## config.mk

```make
export PLATFORM = ihp-sg13g2
export DESIGN_NAME = drf_code_loader
export DESIGN_NICKNAME = d
export VERILOG_FILES = /design/src/rtl/drf_loader_pkg.sv /design/src/rtl/drf_uart_rx.sv /design/src/rtl/drf_code_loader.sv
export SDC_FILE = /design/constraint.sdc
export NUM_CORES = 1
export LEC_CHECK = 0
export ABC_AREA = 1
export BUFFER_PORTS_ARGS = -buffer_cell sg13g2_buf_2
export CAP_MARGIN = 20
export CORE_ASPECT_RATIO = 0.7
export CORE_MARGIN = 30
export CORE_UTILIZATION = 55
export DETAILED_ROUTE_END_ITERATION = 6
export GPL_TIMING_DRIVEN = 0
export PLACE_DENSITY_LB_ADDON = 0.3
export SLEW_MARGIN = 40
export SYNTH_ARGS = -nofsm -noshare
export SYNTH_HDL_FRONTEND = slang
export SYNTH_SLANG_ARGS = --single-unit
```

## constraint.sdc

```tcl
create_clock -name clk -period 2.37 [get_ports clk]
set_clock_uncertainty 0.15 [all_clocks]
set_input_delay 0.474 -clock clk [delete_from_list [all_inputs] [get_ports clk]]
set_output_delay 0.474 -clock clk [all_outputs]
set_load 0.05 [all_outputs]
```

## src/rtl/drf_loader_pkg.sv

```systemverilog
// Shared types and constants for the drf serial code loader.
// Frame: A5, LEN_H, LEN_L, N x {hi, lo}, CHK.
package drf_loader_pkg;

  localparam logic [7:0] SYNC_BYTE = 8'hA5;
  localparam int         MAX_WORDS = 512;

  typedef enum logic [2:0] {
    ST_RUN,
    ST_LEN_H,
    ST_LEN_L,
    ST_DATA_HI,
    ST_DATA_LO,
    ST_CHK,
    ST_ERROR
  } ld_state_t;

  typedef enum logic [1:0] {
    RX_IDLE,
    RX_START,
    RX_DATA,
    RX_STOP
  } rx_state_t;

  function automatic logic in_frame(input ld_state_t s);
    return s inside {ST_LEN_H, ST_LEN_L, ST_DATA_HI,
                     ST_DATA_LO, ST_CHK};
  endfunction

endpackage

```

## src/rtl/drf_uart_rx.sv

```systemverilog
// 8N1 UART receiver: 2-FF synchronizer, mid-bit sampling,
// one-cycle rx_valid / rx_ferr pulses.
module drf_uart_rx
  import drf_loader_pkg::*;
#(
  parameter int CLKS_PER_BIT = 434
) (
  input  logic       clk,
  input  logic       rst_n,
  input  logic       uart_rx,
  output logic       rx_valid,
  output logic [7:0] rx_data,
  output logic       rx_ferr
);

  localparam int CW = $clog2(CLKS_PER_BIT);
  localparam logic [CW-1:0] BIT_LAST  = CW'(CLKS_PER_BIT - 1);
  localparam logic [CW-1:0] HALF_LAST = CW'(CLKS_PER_BIT / 2 - 1);

  rx_state_t     st, st_nxt;
  logic          rx_m, rx_s, rx_d;
  logic [CW-1:0] cnt;
  logic [2:0]    bit_idx;
  logic [7:0]    shift;
  logic          fall;
  logic          tick_half;
  logic          tick_bit;

  assign fall      = rx_d & ~rx_s;
  assign tick_half = (cnt == HALF_LAST);
  assign tick_bit  = (cnt == BIT_LAST);

  always_ff @(posedge clk or negedge rst_n) begin
    if (!rst_n) begin
      rx_m <= 1'b1;
      rx_s <= 1'b1;
      rx_d <= 1'b1;
    end else begin
      rx_m <= uart_rx;
      rx_s <= rx_m;
      rx_d <= rx_s;
    end
  end

  always_ff @(posedge clk or negedge rst_n) begin
    if (!rst_n) st <= RX_IDLE;
    else        st <= st_nxt;
  end

  always_comb begin
    st_nxt = st;
    unique case (st)
      RX_IDLE:
        if (fall) st_nxt = RX_START;
      RX_START:
        if (tick_half)
          st_nxt = rx_s ? RX_IDLE : RX_DATA;
      RX_DATA:
        if (tick_bit && bit_idx == 3'd7)
          st_nxt = RX_STOP;
      RX_STOP:
        if (tick_bit) st_nxt = RX_IDLE;
      default:
        st_nxt = RX_IDLE;
    endcase
  end

  // cnt restarts on every state change and every sampled data bit
  always_ff @(posedge clk or negedge rst_n) begin
    if (!rst_n) begin
      cnt     <= '0;
      bit_idx <= '0;
      shift   <= '0;
    end else begin
      if (st == RX_IDLE || st_nxt != st ||
          (st == RX_DATA && tick_bit))
        cnt <= '0;
      else
        cnt <= cnt + 1'b1;

      if (st != RX_DATA)
        bit_idx <= '0;
      else if (tick_bit)
        bit_idx <= bit_idx + 1'b1;

      if (st == RX_DATA && tick_bit)
        shift <= {rx_s, shift[7:1]};
    end
  end

  always_comb begin
    rx_valid = 1'b0;
    rx_ferr  = 1'b0;
    if (st == RX_STOP && tick_bit) begin
      rx_valid = rx_s;
      rx_ferr  = ~rx_s;
    end
  end

  assign rx_data = shift;

endmodule

```

## src/rtl/drf_code_loader.sv

```systemverilog
// UART bootloader for drf_system code memory; holds the CPU
// until a checksum-verified image has been written.
module drf_code_loader
  import drf_loader_pkg::*;
#(
  parameter int CLKS_PER_BIT = 434,
  parameter int TIMEOUT_CLKS = 5_000_000,
  parameter int ADDR_W       = 9,
  parameter int DATA_W       = 16
) (
  input  logic              clk,
  input  logic              rst_n,
  input  logic              uart_rx,
  output logic              cm_we,
  output logic [ADDR_W-1:0] cm_addr,
  output logic [DATA_W-1:0] cm_data,
  output logic              cpu_run,
  output logic              busy,
  output logic              load_ok,
  output logic              load_err
);

  localparam int NW = $clog2(MAX_WORDS + 1);
  localparam int TW = $clog2(TIMEOUT_CLKS + 1);
  localparam logic [TW-1:0] TMO_LAST = TW'(TIMEOUT_CLKS - 1);

  logic        rx_valid;
  logic        rx_ferr;
  logic [7:0]  rx_data;

  ld_state_t   st, st_nxt;
  logic [7:0]  len_h;
  logic [NW-1:0] len;
  logic [NW-1:0] wcnt;
  logic [7:0]  hi;
  logic [7:0]  sum;
  logic [TW-1:0] tmo;
  logic [ADDR_W-1:0] waddr;
  logic [DATA_W-1:0] data_q;
  logic        we_q;
  logic        ok_q;

  logic [15:0] len_req;
  logic        len_bad;
  logic        last_word;
  logic [7:0]  sum_nxt;
  logic        frame;
  logic        tmo_hit;
  logic        start;

  drf_uart_rx #(
    .CLKS_PER_BIT (CLKS_PER_BIT)
  ) u_rx (
    .clk      (clk),
    .rst_n    (rst_n),
    .uart_rx  (uart_rx),
    .rx_valid (rx_valid),
    .rx_data  (rx_data),
    .rx_ferr  (rx_ferr)
  );

  assign frame     = in_frame(st);
  assign len_req   = {len_h, rx_data};
  assign len_bad   = (len_req == 16'd0) ||
                     (len_req > 16'(MAX_WORDS));
  assign last_word = ((wcnt + NW'(1)) == len);
  assign sum_nxt   = sum + rx_data;
  assign tmo_hit   = frame && !rx_valid &&
                     (tmo == TMO_LAST);
  assign start     = (st == ST_RUN || st == ST_ERROR) &&
                     rx_valid && rx_data == SYNC_BYTE;

  always_ff @(posedge clk or negedge rst_n) begin
    if (!rst_n) st <= ST_RUN;
    else        st <= st_nxt;
  end

  always_comb begin
    st_nxt = st;
    unique case (st)
      ST_RUN, ST_ERROR:
        if (start) st_nxt = ST_LEN_H;
      ST_LEN_H:
        if (rx_valid) st_nxt = ST_LEN_L;
      ST_LEN_L:
        if (rx_valid)
          st_nxt = len_bad ? ST_ERROR : ST_DATA_HI;
      ST_DATA_HI:
        if (rx_valid) st_nxt = ST_DATA_LO;
      ST_DATA_LO:
        if (rx_valid)
          st_nxt = last_word ? ST_CHK : ST_DATA_HI;
      ST_CHK:
        if (rx_valid)
          st_nxt = (sum_nxt == 8'h00) ? ST_RUN : ST_ERROR;
      default:
        st_nxt = ST_ERROR;
    endcase
    if (frame && (rx_ferr || tmo_hit))
      st_nxt = ST_ERROR;
  end

  always_ff @(posedge clk or negedge rst_n) begin
    if (!rst_n) begin
      len_h  <= '0;
      len    <= '0;
      wcnt   <= '0;
      hi     <= '0;
      sum    <= '0;
      tmo    <= '0;
      waddr  <= '0;
      data_q <= '0;
      we_q   <= 1'b0;
      ok_q   <= 1'b0;
    end else begin
      we_q <= 1'b0;
      ok_q <= 1'b0;

      if (!frame || rx_valid) tmo <= '0;
      else                    tmo <= tmo + 1'b1;

      if (start) begin
        sum   <= '0;
        wcnt  <= '0;
        waddr <= '0;
      end else if (frame && rx_valid) begin
        sum <= sum_nxt;
      end

      if (st == ST_LEN_H && rx_valid)
        len_h <= rx_data;
      if (st == ST_LEN_L && rx_valid)
        len <= len_req[NW-1:0];
      if (st == ST_DATA_HI && rx_valid)
        hi <= rx_data;

      if (st == ST_DATA_LO && rx_valid) begin
        we_q   <= 1'b1;
        data_q <= DATA_W'({hi, rx_data});
      end

      // address advances once the strobe for this word has gone out
      if (we_q) begin
        waddr <= waddr + 1'b1;
        wcnt  <= wcnt + 1'b1;
      end

      if (st == ST_CHK && st_nxt == ST_RUN)
        ok_q <= 1'b1;
    end
  end

  always_comb begin
    cpu_run  = 1'b0;
    busy     = 1'b0;
    load_err = 1'b0;
    unique case (1'b1)
      st == ST_RUN:   cpu_run  = 1'b1;
      st == ST_ERROR: load_err = 1'b1;
      default:        busy     = 1'b1;
    endcase
  end

  assign cm_we   = we_q;
  assign cm_addr = waddr;
  assign cm_data = data_q;
  assign load_ok = ok_q;

endmodule

```

## ihp-sg13g2_excerpts/config.mk

```make
# Some lines of ihp-sg13g2/config.mk
# A value set with ?= is a default, which the design's own settings replace.
export DONT_USE_CELLS += \
sg13g2_lgcp_1 \
sg13g2_sighold \
sg13g2_slgcp_1 \
sg13g2_dfrbp_2
export MIN_ROUTING_LAYER    ?= Metal2
export MAX_ROUTING_LAYER    ?= Metal5
```

## ihp-sg13g2_excerpts/tech.lef

```lef
# Some lines of ihp-sg13g2/lef/sg13g2_tech.lef
LAYER Metal2
  TYPE ROUTING ;
  DIRECTION VERTICAL ;
  PITCH 0.48 ;
  WIDTH 0.20 ;
END Metal2
LAYER Metal3
  TYPE ROUTING ;
  DIRECTION HORIZONTAL ;
  PITCH 0.42 ;
  WIDTH 0.20 ;
END Metal3
LAYER Metal4
  TYPE ROUTING ;
  DIRECTION VERTICAL ;
  PITCH 0.48 ;
  WIDTH 0.20 ;
END Metal4
LAYER Metal5
  TYPE ROUTING ;
  DIRECTION HORIZONTAL ;
  PITCH 0.42 ;
  WIDTH 0.20 ;
END Metal5
# Some lines of ihp-sg13g2/lef/sg13g2_stdcell.lef
SITE CoreSite
  CLASS CORE ;
  SIZE 0.48 BY 3.78 ;
END CoreSite
```

## ihp-sg13g2_excerpts/setRC.tcl

```tcl
# Some lines of ihp-sg13g2/setRC.tcl
# kohm/um and pF/um, for estimates until the routed wires are extracted.
set_layer_rc -layer Metal2 -resistance 2.53519E-03 -capacitance 1.69121E-04
set_layer_rc -layer Metal3 -resistance 1.54329E-03 -capacitance 1.82832E-04
set_layer_rc -layer Metal4 -resistance 6.31424E-04 -capacitance 1.66454E-04
set_layer_rc -layer Metal5 -resistance 6.84051E-04 -capacitance 8.57431E-05
set_wire_rc -signal -resistance 2.07259E-03 -capacitance 1.73072E-04
set_wire_rc -clock -resistance 2.48603E-03 -capacitance 1.44812E-04
```

## ihp-sg13g2_excerpts/cells.lib

```liberty
/* Excerpt of the cell library that the flow read, with its values unchanged. It holds, for a
   selection of cell families, the type with the most total area after synthesis of run 1. It also
   covers part of the worst setup path after synthesis of run 1. Delay tables are given for some
   arcs of that path. Other cells, attributes and tables are omitted. */
/* ihp-sg13g2/lib/sg13g2_stdcell_typ_1p20V_25C.lib */
library (sg13g2_stdcell_typ_1p20V_25C) {
  delay_model : table_lookup;
  capacitive_load_unit (1,pf);
  leakage_power_unit : "1pW";
  time_unit : "1ns";
  voltage_unit : "1V";
  nom_temperature : 25;
  nom_voltage : 1.2;
  operating_conditions (sg13g2_stdcell_typ_1p20V_25C) {
    process : 1;
    temperature : 25;
    voltage : 1.2;
  }
  lu_table_template (TIMING_DELAY_7x7ds1) {
    variable_1 : input_net_transition;
    variable_2 : total_output_net_capacitance;
  }
  cell (sg13g2_buf_1) {
    area : 7.2576;
    pin (X) {
      direction : "output";
      function : "A";
      timing () {
        related_pin : "A";
        timing_sense : positive_unate;
        timing_type : combinational;
        cell_fall (TIMING_DELAY_7x7ds1) {
          index_1 ("0.0186, 0.0966, 0.174, 0.3294, 0.6408, 1.263, 2.5074");
          index_2 ("0.001, 0.0234, 0.039, 0.0648, 0.108, 0.18, 0.3");
          values ( \
            "0.0526983, 0.107891, 0.142774, 0.200168, 0.296146, 0.455843, 0.722237", \
            "0.0854813, 0.142136, 0.177085, 0.234525, 0.330515, 0.491617, 0.756459", \
            "0.105421, 0.163464, 0.198522, 0.256115, 0.352066, 0.511884, 0.778005", \
            "0.132725, 0.194589, 0.229552, 0.287209, 0.383192, 0.54323, 0.809102", \
            "0.16867, 0.237272, 0.27227, 0.32979, 0.425438, 0.585066, 0.851331", \
            "0.212305, 0.292907, 0.329177, 0.387075, 0.482603, 0.641712, 0.908017", \
            "0.262584, 0.362418, 0.402889, 0.463657, 0.559591, 0.719389, 0.985341" \
          );
        }
      }
    }
    pin (A) {
      direction : "input";
      capacitance : 0.00226339;
      rise_capacitance : 0.00229273;
      fall_capacitance : 0.00223405;
    }
  }
  cell (sg13g2_dfrbpq_1) {
    area : 48.9888;
    cell_leakage_power : 510.516;
    pin (Q) {
      direction : "output";
      function : "IQ";
    }
    pin (CLK) {
      direction : "input";
      capacitance : 0.00276968;
      rise_capacitance : 0.00296935;
      fall_capacitance : 0.00253673;
    }
    pin (D) {
      direction : "input";
      capacitance : 0.00141962;
      rise_capacitance : 0.00140953;
      fall_capacitance : 0.00142972;
    }
    pin (RESET_B) {
      direction : "input";
      capacitance : 0.00508666;
      rise_capacitance : 0.00509659;
      fall_capacitance : 0.00507838;
    }
    ff (IQ,IQN) {
      clear : "RESET_B'";
      clocked_on : "CLK";
      next_state : "D";
    }
  }
  cell (sg13g2_nand2_1) {
    area : 7.2576;
    cell_leakage_power : 81.2456;
    pin (Y) {
      direction : "output";
      function : "!(A*B)";
      timing () {
        related_pin : "A";
        timing_sense : negative_unate;
        timing_type : combinational;
        cell_rise (TIMING_DELAY_7x7ds1) {
          index_1 ("0.0186, 0.0966, 0.174, 0.3294, 0.6408, 1.263, 2.5074");
          index_2 ("0.001, 0.0234, 0.039, 0.0648, 0.108, 0.18, 0.3");
          values ( \
            "0.022718, 0.0868603, 0.130096, 0.20142, 0.320847, 0.520133, 0.85146", \
            "0.0437056, 0.129513, 0.174291, 0.246105, 0.365471, 0.565524, 0.89649", \
            "0.0541793, 0.163308, 0.213434, 0.287968, 0.407899, 0.606988, 0.938816", \
            "0.0673349, 0.215685, 0.278617, 0.36541, 0.493274, 0.695091, 1.0268", \
            "0.0822709, 0.29173, 0.37664, 0.49014, 0.644312, 0.865312, 1.20561", \
            "0.0964593, 0.388683, 0.511224, 0.665425, 0.871485, 1.1448, 1.53076", \
            "0.10454, 0.507495, 0.681373, 0.905076, 1.19194, 1.56387, 2.05647" \
          );
        }
      }
    }
    pin (A) {
      direction : "input";
      capacitance : 0.00288593;
      rise_capacitance : 0.00292764;
      fall_capacitance : 0.00284422;
    }
    pin (B) {
      direction : "input";
      capacitance : 0.00297812;
      rise_capacitance : 0.00309603;
      fall_capacitance : 0.0028602;
    }
  }
  cell (sg13g2_nor2_1) {
    area : 7.2576;
    cell_leakage_power : 82.9235;
    pin (Y) {
      direction : "output";
      function : "!(A+B)";
    }
    pin (A) {
      direction : "input";
      capacitance : 0.00304068;
      rise_capacitance : 0.00301218;
      fall_capacitance : 0.00306918;
    }
    pin (B) {
      direction : "input";
      capacitance : 0.00291906;
      rise_capacitance : 0.00299277;
      fall_capacitance : 0.00284534;
    }
  }
  cell (sg13g2_o21ai_1) {
    area : 9.072;
    cell_leakage_power : 126.64;
    pin (Y) {
      direction : "output";
      function : "!((A1+A2)*B1)";
    }
    pin (A1) {
      direction : "input";
      capacitance : 0.00337155;
      rise_capacitance : 0.00346418;
      fall_capacitance : 0.00327892;
    }
    pin (A2) {
      direction : "input";
      capacitance : 0.0033406;
      rise_capacitance : 0.00352754;
      fall_capacitance : 0.00315366;
    }
    pin (B1) {
      direction : "input";
      capacitance : 0.00320963;
      rise_capacitance : 0.00329962;
      fall_capacitance : 0.00311964;
    }
  }
}
```

---- Yosys cells after proc, flatten, opt, wreduce, memory -nomap -nowiden ----
Index checks and enable logic that the tools add are counted.
storage, ports and cells
  bits of input ports ..................... 3
  register bits ........................... 122
cells by class
  $lt $le $gt $ge ......................... 1
  multiplexer cells ....................... 34
  eq/ne operators ......................... 17
  add/sub/neg operators ................... 6
  bitwise logic cells ..................... 2
  reduce and logical (&&, ||, !) cells .... 32
operators by type and width
  kind                                                                                number
  3-bit two-way mux                                                                   12
  9-bit two-way mux                                                                   3
  23-bit by 1-bit adder with 23-bit output (second input constant)                    1
  23-bit == test (second input constant)                                              1
  23-bit two-way mux                                                                  1
  10-bit two-way mux                                                                  2
  9-bit by 1-bit adder with 9-bit output (second input constant)                      2
  3-bit one-hot mux with 6 select lines                                               1
  16-bit by 10-bit greater-than comparator with 1-bit output (second input constant)  1
  16-bit zero test                                                                    1
  8-bit two-way mux                                                                   2
  1-bit logical AND                                                                   14
  3-bit == test (second input constant)                                               4
  10-bit by 1-bit adder with 10-bit output (second input constant)                    1
  10-bit == test                                                                      1
  2-bit two-way mux                                                                   5
  9-bit by 8-bit == test with 1-bit output (second input constant)                    1
  9-bit == test (second input constant)                                               1
  8-bit adder                                                                         1
  8-bit == test (second input constant)                                               1
  8-bit zero test                                                                     1
  2-bit one-hot mux with 4 select lines                                               1
  1-bit two-way mux                                                                   7
  3-bit by 2-bit == test with 1-bit output (second input constant)                    2
  15 further kinds                                                                    25

---- Longest topological paths before layout ----
Gate-level depths: netlist of run 1.
  depth in word-level cells ............... 12
  depth in mapped cells ................... 18

---- Hierarchy ----
A second synthesis of run 1 with hierarchy kept.
unflattened totals
  cells, all modules ...................... 696
  area, all modules ....................... 10685.0 µm²
modules (own cells, without submodules)
  module           instances  area each (µm²)  cells each
  drf_code_loader  1          8565.8           561
  drf_uart_rx      1          2119.2           135

---- Worst setup path before layout of run 1 ----
No wires, ideal clock.
  kind .................................... reg2reg
  start point ............................. register st[0]
  end point ............................... register waddr[5], in the netlist cm_addr[5]
  path buffers ............................ 1
  setup slack ............................. 198 ps
  setup time .............................. 124 ps
  required time ........................... 2096 ps
  stages on the path, launching flop included .. 11
  arrival time ............................ 1897 ps
  cell sequence ........................... dfrbpq_1 nor3_1 nor2_1 nor3_1 nand3_1 nand2b_1 inv_1 nor2_1 buf_1 nand2_1 o21ai_1
between the ends
  longest elaborated chain between the ends .. 5
RTL lines
  what                                              line                    source
  start: declaration                                drf_code_loader.sv:31   ld_state_t st, st_nxt;
  start signal: assignment                          drf_code_loader.sv:75   else st <= st_nxt;
  3-bit == test or 3-bit zero test (tied branches)  drf_code_loader.sv:70   assign start = (st == ST_RUN || st == ST_ERROR) &&
  1-bit logical OR *                                drf_code_loader.sv:70
  1-bit logical AND *                               drf_code_loader.sv:70
  1-bit logical AND *                               drf_code_loader.sv:71   rx_valid && rx_data == SYNC_BYTE;
  2-bit nonzero test (no source line) *             --
  end signal: assignment                            drf_code_loader.sv:144  waddr <= waddr + 1'b1;
  end: declaration                                  drf_code_loader.sv:38   logic [ADDR_W-1:0] waddr;
Every way passes the cells marked *; elsewhere a longest branch is shown, timed or not.
A chain may end at the register's enable or synchronous reset.

---- Worst setup path in the final report of run 1 ----
  start point ............................. register u_rx.cnt[7]
  end point ............................... register len[3]
between the ends
  longest elaborated chain between the ends .. 4
RTL lines
  what                      line                    source
  start: declaration        drf_uart_rx.sv:22       logic [CW-1:0] cnt;
  start signal: assignment  drf_uart_rx.sv:79       cnt <= cnt + 1'b1;
  9-bit == test             drf_uart_rx.sv:31       assign tick_bit = (cnt == BIT_LAST);
  1-bit logical AND         drf_uart_rx.sv:94       if (st == RX_STOP && tick_bit) begin
  1-bit two-way mux         drf_uart_rx.sv:94
  1-bit logical AND         drf_code_loader.sv:132  if (st == ST_LEN_L && rx_valid)
  end signal: assignment    drf_code_loader.sv:133  len <= len_req[NW-1:0];
  end: declaration          drf_code_loader.sv:33   logic [NW-1:0] len;
Every way passes these cells.

---- Use of the excerpt's cells after synthesis of run 1 ----
instances and area
  library cell                   number  area (µm²)
  dfrbpq_1                       122     5976.6
  nand2_1                        125     907.2
  o21ai_1                        76      689.5
  nor2_1                         67      486.3
  buf_1                          15      108.9
  types not in the excerpt (22)  238     2237.1
  all cells                      643     10405.5

---- Worst setup path after synthesis of run 1, arc by arc ----
No wires, ideal clock.
start of the path
  kind .................................... reg2reg
  clock arrival at the launching flip-flop .. 0.0000 ns
arcs
  library cell  arc       transitions   input slew (ns)  load capacitance (pF)  cell delay (ns)  arrival at the output (ns)
  dfrbpq_1      CLK -> Q  rise -> fall  0.0000           0.0180                 0.1868           0.1868
  nor3_1        A -> Y    fall -> rise  0.0631           0.0560                 0.5767           0.7635
  nor2_1        B -> Y    rise -> fall  0.7161           0.0528                 0.4317           1.1952
  nor3_1        C -> Y    fall -> rise  0.3163           0.0029                 0.1391           1.3343
  nand3_1       A -> Y    rise -> fall  0.1213           0.0022                 0.0829           1.4172
  nand2b_1      A_N -> Y  fall -> fall  0.0615           0.0057                 0.1004           1.5176
  inv_1         A -> Y    fall -> rise  0.0520           0.0090                 0.0553           1.5730
  nor2_1        B -> Y    rise -> fall  0.0502           0.0164                 0.0730           1.6460
  buf_1         A -> X    fall -> fall  0.1069           0.0284                 0.1563           1.8023
  nand2_1       A -> Y    fall -> rise  0.0955           0.0033                 0.0522           1.8545
  o21ai_1       B1 -> Y   rise -> fall  0.0575           0.0014                 0.0429           1.8974
end of the path
  arrival time ............................ 1.8974 ns
  required time ........................... 2.0958 ns
  setup slack ............................. 0.1984 ns

==> impl_metrics.ini, run 1 <==
[drt]
drt-total-wl_um = 18600
drtIter0Drc = 219
wl_metal3_um = 8450
wire_per_inst_um = 24.2
drc = 0
drt_first_pass_iters = 4
viasPerCell = 6.09
wl_metal2_um = 9710
ant_nets = 0
metal4_length_um = 396
via_count = 4669

[cells_and_area]
areaGrowthSynthToFinish_pct = 20.2
final_core_util_pct = 67.2
n_antenna_cell = 0
final_layout_size_suffix_gt1_share_pct = 13.0
nNetsFinal = 766
fin_cells = 767

[floorplanning]
core-area_mm2 = 0.0186
die_area_mm2 = 0.0393
fp.dieH_um = 175
io_pins = 33
dieWidth_um = 224
start_util_pct = 55.9
num_rows = 30
num_tap_cells = 0

[critical_path]
critPathRequiredTime_ps = 2440
endpoint_kind = flip-flop
cp-start-kind = flip-flop
worstPathArrival_ps = 2190
criticalPathCategory = reg -> reg
r2r_cells = 14
worstPathMaxFanout = 8

[yosys]
avgSynthCellArea_um2 = 16.2
synth_top_area_share_pct = 57.4
synth_comb_area_leader = simple AND/OR/NAND/NOR gates
synthTopCellsByArea = dfrbpq_1, nand2_1, o21ai_1
synth_xor_area_share_pct = 4.18
synth_compound_area_share_pct = 7.72
synth_mux_area_share_pct = 1.57
netlist_area_mm2 = 0.0104
yosysTopAreaCell = dfrbpq_1
yosysSeqAreaShare_pct = 57.4
yosysWarnings = 1
synth.net_count = 646
synthCells = 643
synth-simple-area-share_pct = 24.0
ys_types = 27
ys_ff_latch = 122

[place]
gp_congestion = 0.502
dp.cells = 711
hpwlAfterDp_um = 13500
post-place-ws_ps = 222
port_buffers = 32

[global_routing]
grt_pass1_vias = 4789
grt_pass1_wl_um = 29900
overflow = 0
grt_usage_pct = 6.36
antenna_found_initial = 0
grt_start_max_net_pins = 17

[sta]
slew_viol_final = 0
worstMarginPinSlew_ps = 341
rsz0062_at_grt = no
fin_crit_sh_pct = 89.5
period_needed_ps = 2120
fmax_ghz = 0.472
slew-limit-headroom_pct = 86.4
hold_viol = 0
drv_fanout = 1
tns_ps = 0
fin_ws_ps = 250
finalSetupViolCount = 0

[clock_tree]
clk_latency_ps = 370
htreeDepth = 5
root_buffer = buf_8
postCtsHoldBufs = 0
cts.clk_slew.worst_paths_ps = 20
cts_tree = done
cts_inserted_buffers = 49
cts_num_sinks = 122
cts_max_path_buffers = 3

[min_path]
hold_path.class = reg -> reg
whs_path_depth = 0

[run_status]
violations = fanout limit
outcome = complete, but fails checks

[power]
p_per_area_mw_per_mm2 = 459
peakVddDrop_mv = 7.83
p_leak_nw = 471
report.power.total_mw = 5.74

[flow_run]
drv_cap = 0
## final timing paths
path,start,end,slack (ps)
min in group asynchronous,rst_n,hi[3],340
setup / recovery,u_rx.cnt[7],len[3],250
hold / removal,u_rx.rx_m,u_rx.rx_s,40
hold reg to reg,u_rx.rx_m,u_rx.rx_s,40
setup reg to reg,u_rx.cnt[7],len[3],250
max in group asynchronous,rst_n,cm_data[14],1170
## timing repair
item                                    CTS  global route
setup buffers                             0             1
gates resized for setup                   0             2
endpoints found under the setup margin    0            16
## report_power, final
| part | internal, mW | switching (mW) | total [mW] |
|---|---|---|---|
| registers | 2.84 | 0.0210 | 2.86 |
| logic | 0.0273 | 0.0595 | 0.0868 |
| clock network | 2.00 | 0.783 | 2.79 |
## Yosys cell counts
cell type	number
buf_2	1
a21oi_1	10
nand3_1	19
nor2b_1	7
inv_1	72
nand3b_1	3
nand2b_1	8
nor3_2	1
nor4_1	4
nor3_1	43
nand2_2	7
nor2b_2	5
dfrbpq_1	122
mux2_1	9
or2_1	2
nor2_2	2
and2_1	4
a22oi_1	1
buf_8	1
a21o_1	1
xor2_1	12
nor2_1	67
nand4_1	8
xnor2_1	18
o21ai_1	76
buf_1	15
nand2_1	125
## layout by cell type, fill, tap and decap left out
cell type	n
nor2b_2	5
nor2_1	66
xor2_1	12
nor3_2	1
nand3_1	19
a22oi_1	1
a21oi_1	10
buf_8	34
xnor2_1	18
nor4_1	4
nor3_1	43
dfrbpq_1	122
nand2_1	125
inv_1	78
nand2_2	7
buf_2	34
buf_1	51
nand3b_1	3
a21o_1	1
and2_1	4
nand2b_1	8
mux2_1	9
nor2_2	3
o21ai_1	76
nor2b_1	7
buf_16	16
nand4_1	8
or2_1	2
## final cells by class
type / count / area (um^2)
clock inverters: 6 / 32.7
fillers: 855 / 6110
multi-input cells: 432 / 3900
clock buffers: 49 / 1500
flip-flops and latches: 122 / 5980
repair buffers: 69 / 561
plain buffers: 17 / 142
inverters: 72 / 392
## per-stage QoR
stage | hold slack (ps) | area, um^2
after floorplan | 33.6 | 10400
after global placement | 36.4 | 10700
after detailed placement | 36.7 | 11000
after CTS | 39.9 | 12500
after global routing | 47.7 | 12500
final | 40.5 | 12500
## sequential cells by signal, summed over array words and instances (netlist names), 8 cells and up
| name | flops |
|---|---|
| tmo | 23 |
| len | 10 |
| hi | 8 |
| cm_data | 16 |
| wcnt | 10 |
| len_h | 8 |
| cm_addr | 9 |
| sum | 8 |
| u_rx.rx_data | 8 |
| u_rx.cnt | 9 |
## metal layers
metal   GRT usage, %  vias to the layer above  part of all wire (%)
Metal1             -                     2420                     -
Metal2          15.5                     2161                    52
Metal3          10.5                       88                    46
Metal4             0                        0                   2.1
Metal5             0                        -                     0
## logic make-up (layout without fill, tap and decap cells)
logic type                Yosys count  count (layout)
AOI/OAI and AO/OA                  88              88
and+or+nand+nor                   305             305
DFF                               122             122
buffers and inverters              89             213
xor gates and xnor gates           30              30
muxes                               9               9
## worst max-delay path, stage by stage, from the launching register on
cell,delay [ps]
dfrbpq_1,190
inv_1,50
nor2_1,60
nand4_1,130
nor2_2,110
nand3_1,130
nor2_1,80
buf_2,110
buf_1,160
nand2_1,120
buf_1,130
buf_1,170
buf_1,130
buf_1,160
o21ai_1,120
Power figures use the tool's default switching activity.
==> inputs of run 2 (changes only) <==
- HOLD_SLACK_MARGIN: default -> 0.12
==> run 2 against run 1 <==
The run still ends with fanout limit unresolved. Hold slack gained 95 ps. First-iteration DRC count grew 22%. Critical path depth is the same. Sequential share of layout area shrank 0.19 points. Design area grew 0.39%. Critical path type unchanged. Largest cell class unchanged.
==> impl_metrics.ini, run 2 (same netlist as run 1, synthesis figures left out) <==
[cells_and_area]
regMostFlops = tmo
final_common_cell = nand2_1
final_core_util_pct = 67.4
n_antenna_cell = 0
fillers = 850
most-common-layout-cells = nand2_1, dfrbpq_1, inv_1
nNetsFinal = 769
multi_input_comb_area_mm2 = 0.00390
largest_reg_flops = 23
areaGrowthSynthToFinish_pct = 20.7
register_area_mm2 = 0.00598
final_layout_size_suffix_gt1_share_pct = 13.0

[sta]
fmax_ghz = 0.473
hold_viol = 0
tns_ps = 0
slew-limit-headroom_pct = 86.4
worstMarginPinSlew_ps = 341
period_needed_ps = 2110
rsz0062_at_grt = no
finalSetupViolCount = 0
slew_viol_final = 0
drv_fanout = 1
fin_crit_sh_pct = 89.2

[global_routing]
grt_usage_pct = 6.37
grt_pass1_vias = 4787
grt_start_max_net_pins = 17
overflow = 0
antenna_found_initial = 0
grt_pass1_wl_um = 29900

[drt]
drtIter0Drc = 267
drt_first_pass_iters = 4
viasPerCell = 6.11
drc = 0
wire_per_inst_um = 24.2
via_count = 4703
drt-total-wl_um = 18600
ant_nets = 0

[floorplanning]
start_util_pct = 55.9
die_area_mm2 = 0.0393
dieWidth_um = 224
num_tap_cells = 0
fp.dieH_um = 175
core-area_mm2 = 0.0186
num_rows = 30
io_pins = 33

[critical_path]
cpMostUsedCell = buf_1
worstPathCellList = inv_1, nor2_1, nand4_1, nor2_2, nand3_1, nor2_1, buf_2, buf_1, nand2_1, buf_1, buf_1, buf_1, buf_1, o21ai_1
critPathRequiredTime_ps = 2440
cp-start-kind = flip-flop
cpLargestDelayFamily = buffers and inverters
criticalPathCategory = reg -> reg
slowest_delay_ps = 190
endpoint_kind = flip-flop
cpMaxStageDelayCell = dfrbpq_1
crit_buf_inv = 7
worstPathArrival_ps = 2190
worstPathMaxFanout = 8

[clock_tree]
cts_num_sinks = 122
cts.clk_slew.worst_paths_ps = 20
cts_max_path_buffers = 3
htreeDepth = 5
cts_inserted_buffers = 49
cts_tree = done
root_buffer = buf_8
clk_latency_ps = 370

[power]
p_int_mw = 4.88
switching_power_mw = 0.866
peakVddDrop_mv = 4.25
p_per_area_mw_per_mm2 = 457
p_leak_nw = 469
combPwrFrac_pct = 1.6
p_clk_share_pct = 48.6
sequentialPowerShare_pct = 49.9
switching_share_pct = 15.1

[min_path]
hold_path.class = reg -> reg

[place]
gp_congestion = 0.502
hpwlAfterDp_um = 13500
port_buffers = 32

[run_status]
violations = fanout limit
outcome = complete, but fails checks

[flow_run]
drv_cap = 0
[run 2: final timing paths]
kind	slack (ps)	to	start	cells past startpoint
setup / recovery	260	len[3]	u_rx.cnt[7]	14
hold / removal	140	tmo[0]	tmo[0]	1
setup reg to reg	260	len[3]	u_rx.cnt[7]	14
hold reg to reg	140	tmo[0]	tmo[0]	1
max in group asynchronous	1170	cm_data[14]	rst_n	4
min in group asynchronous	330	hi[3]	rst_n	2
[run 2: repair_timing]
item	4_1_cts	5_1_grt
setup buffers	0	1
endpoints found under the hold margin	3	0
hold buffers	3	0
resized for setup	0	2
endpoints found under the setup margin	0	16
[run 2: routing by layer]
metal	global-route usage (%)	vias up	routed length (um)
Metal5	0	-	0
Metal4	0	0	377
Metal3	10.5	91	8490
Metal1	-	2426	-
Metal2	15.5	2186	9750
[run 2: power groups by stage]
stage / Sequential [mW] / Clock, mW / Combinational, mW
finish: 2.86 / 2.79 / 0.0898
global route: 2.87 / 2.90 / 0.103
CTS: 2.86 / 2.80 / 0.0902
detailed placement: 2.89 / 0 / 0.0863
global placement: 2.89 / 0 / 0.0733
floorplan: 2.88 / 0 / 0.0416
[run 2: metrics by stage]
step	setup slack (ps)	area, um^2	power (mW)	hold slack [ps]	instances
finish	257	12600	5.74	135	770
global route	35.4	12600	5.87	152	770
CTS	160	12500	5.75	134	769
detailed placement	222	11000	2.97	36.7	711
global placement	1.66	10700	2.96	36.4	675
floorplan	198	10400	2.92	33.6	643
[run 2: final cells by class]
cell class | count | area share [%]
buffer | 17 | 1.13
timing repair buffer | 72 | 4.86
multi-input combinational | 432 | 31.1
inverter | 72 | 3.12
sequential | 122 | 47.6
clock inverter | 6 | 0.260
clock buffer | 49 | 12.0
==> inputs of run 3 (changes only) <==
- CORE_ASPECT_RATIO: 0.7 -> 1.1
==> run 3 against run 2 <==
The run still ends with fanout limit unresolved. Hold slack lost 9.0 ps. Die area shrank 0.62%. Final cell count up 0.39%.
==> impl_metrics.ini, run 3 (same netlist as run 1, synthesis figures left out) <==
[sta]
slew_viol_final = 0
rsz0062_at_grt = no
period_needed_ps = 2120
tns_ps = 0
hold_viol = 0
finalSetupViolCount = 0
fin_crit_sh_pct = 89.5
fmax_ghz = 0.471
slew-limit-headroom_pct = 86.8
worst_hold_slack_ps = 126
worstMarginPinSlew_ps = 331
drv_fanout = 1

[flow_run]
drv_cap = 0

[cells_and_area]
nNetsFinal = 772
n_antenna_cell = 0
areaGrowthSynthToFinish_pct = 20.8
regMostFlops = tmo
final_layout_size_suffix_gt1_share_pct = 12.7
most-common-layout-cells = nand2_1, dfrbpq_1, inv_1
largest_reg_flops = 23
final_common_cell = nand2_1

[floorplanning]
die_area_mm2 = 0.0390
core-area_mm2 = 0.0188
fp.dieH_um = 204
num_rows = 38
io_pins = 33
start_util_pct = 55.5
num_tap_cells = 0
dieWidth_um = 191

[min_path]
hold_path.class = reg -> reg

[clock_tree]
cts_max_path_buffers = 3
cts_num_sinks = 122
cts_tree = done
cts_inserted_buffers = 49
root_buffer = buf_8
htreeDepth = 5
cts.clk_slew.worst_paths_ps = 20
clk_latency_ps = 360

[drt]
drc = 0
viasPerCell = 6.07
wl_metal2_um = 10400
ant_nets = 0
wire_per_inst_um = 23.9
wl_metal3_um = 7650
drt_first_pass_iters = 5
drtIter0Drc = 280
metal4_length_um = 417
via_count = 4694
drt-total-wl_um = 18500

[global_routing]
grt_use_metal4_pct = 0.0906
grt_usage_pct = 6.43
grtUsagemetal3_pct = 9.62
grt_start_max_net_pins = 17
use_metal2_pct = 16.7
grt_pass1_wl_um = 29600
grt_pass1_vias = 4748
overflow = 0
top_usage_layer = Metal2
antenna_found_initial = 0

[run_status]
violations = fanout limit
outcome = complete, but fails checks

[power]
p_per_area_mw_per_mm2 = 457
p_leak_nw = 481
peakVddDrop_mv = 16.2

[place]
hpwlAfterDp_um = 13100
port_buffers = 32
gp_congestion = 0.514

[critical_path]
cp-start-kind = flip-flop
criticalPathCategory = reg -> reg
worstPathMaxFanout = 8
worstPathArrival_ps = 2200
critPathRequiredTime_ps = 2440
endpoint_kind = flip-flop
==> run 3: through the flow <==
| step | area [um^2] | total power, mW | utilization [%] | setup WS (ps) | std cells |
|---|---|---|---|---|---|
| finish | 12600 | 5.75 | 67.0 | 249 | 773 |
| CTS | 12600 | 5.76 | 67.0 | 230 | 772 |
| detailed placement | 11000 | 2.97 | 58.5 | 242 | 714 |
| global route | 12600 | 5.88 | 67.0 | 27.3 | 773 |
| floorplan | 10400 | 2.92 | - | 198 | 643 |
| global placement | 10700 | 2.96 | 57.0 | 37.5 | 675 |
==> run 3: layout make-up <==
class | count | area, um^2
Clock inverter | 6 | 32.7
Clock buffer | 49 | 1500
Sequential cell | 122 | 5980
Multi-Input combinational cell | 432 | 3900
Inverter | 72 | 392
Buffer | 17 | 142
Timing Repair Buffer | 75 | 630
Fill cell | 847 | 6180
==> run 3: power by group <==
part           switching [mW]  internal [mW]  total [mW]
Sequential             0.0216           2.84        2.86
Combinational          0.0594         0.0307      0.0902
Clock                   0.791           2.00        2.79
==> run 3: metal layers <==
metal / vias up / part of all wire, %
Metal3: 87 / 41
Metal1: 2438 / -
Metal4: 0 / 2.3
Metal2: 2169 / 56
Metal5: - / 0
==> run 3: path summary, 6_finish.rpt <==
check                           cells after the start  slack (ps)               to         from
min in group asynchronous                           3         460            hi[7]        rst_n
worst max-delay path                               14         250           len[7]  u_rx.cnt[7]
worst max register to register                     14         250           len[7]  u_rx.cnt[7]
max in group asynchronous                           5        1150  u_rx.rx_data[3]        rst_n
worst min register to register                      1         130           tmo[0]       tmo[0]
worst min-delay path                                1         130           tmo[0]       tmo[0]
==> run 3: what timing repair did <==
| item | CTS | global route |
|---|---|---|
| gates resized for setup | 0 | 0 |
| setup endpoints to repair | 0 | 2 |
| endpoints found under the hold margin | 3 | 0 |
| hold buffers | 3 | 0 |
| setup buffers | 0 | 1 |
==> run 3: worst max-delay path: stages (launching register included) <==
cell,delay (ps)
dfrbpq_1,200
inv_1,50
nor2_1,60
nand4_1,100
nor2_1,130
nand3_1,140
nor2_1,70
buf_2,110
buf_1,160
nand2_1,110
buf_1,120
buf_1,160
buf_1,130
buf_1,160
o21ai_1,120
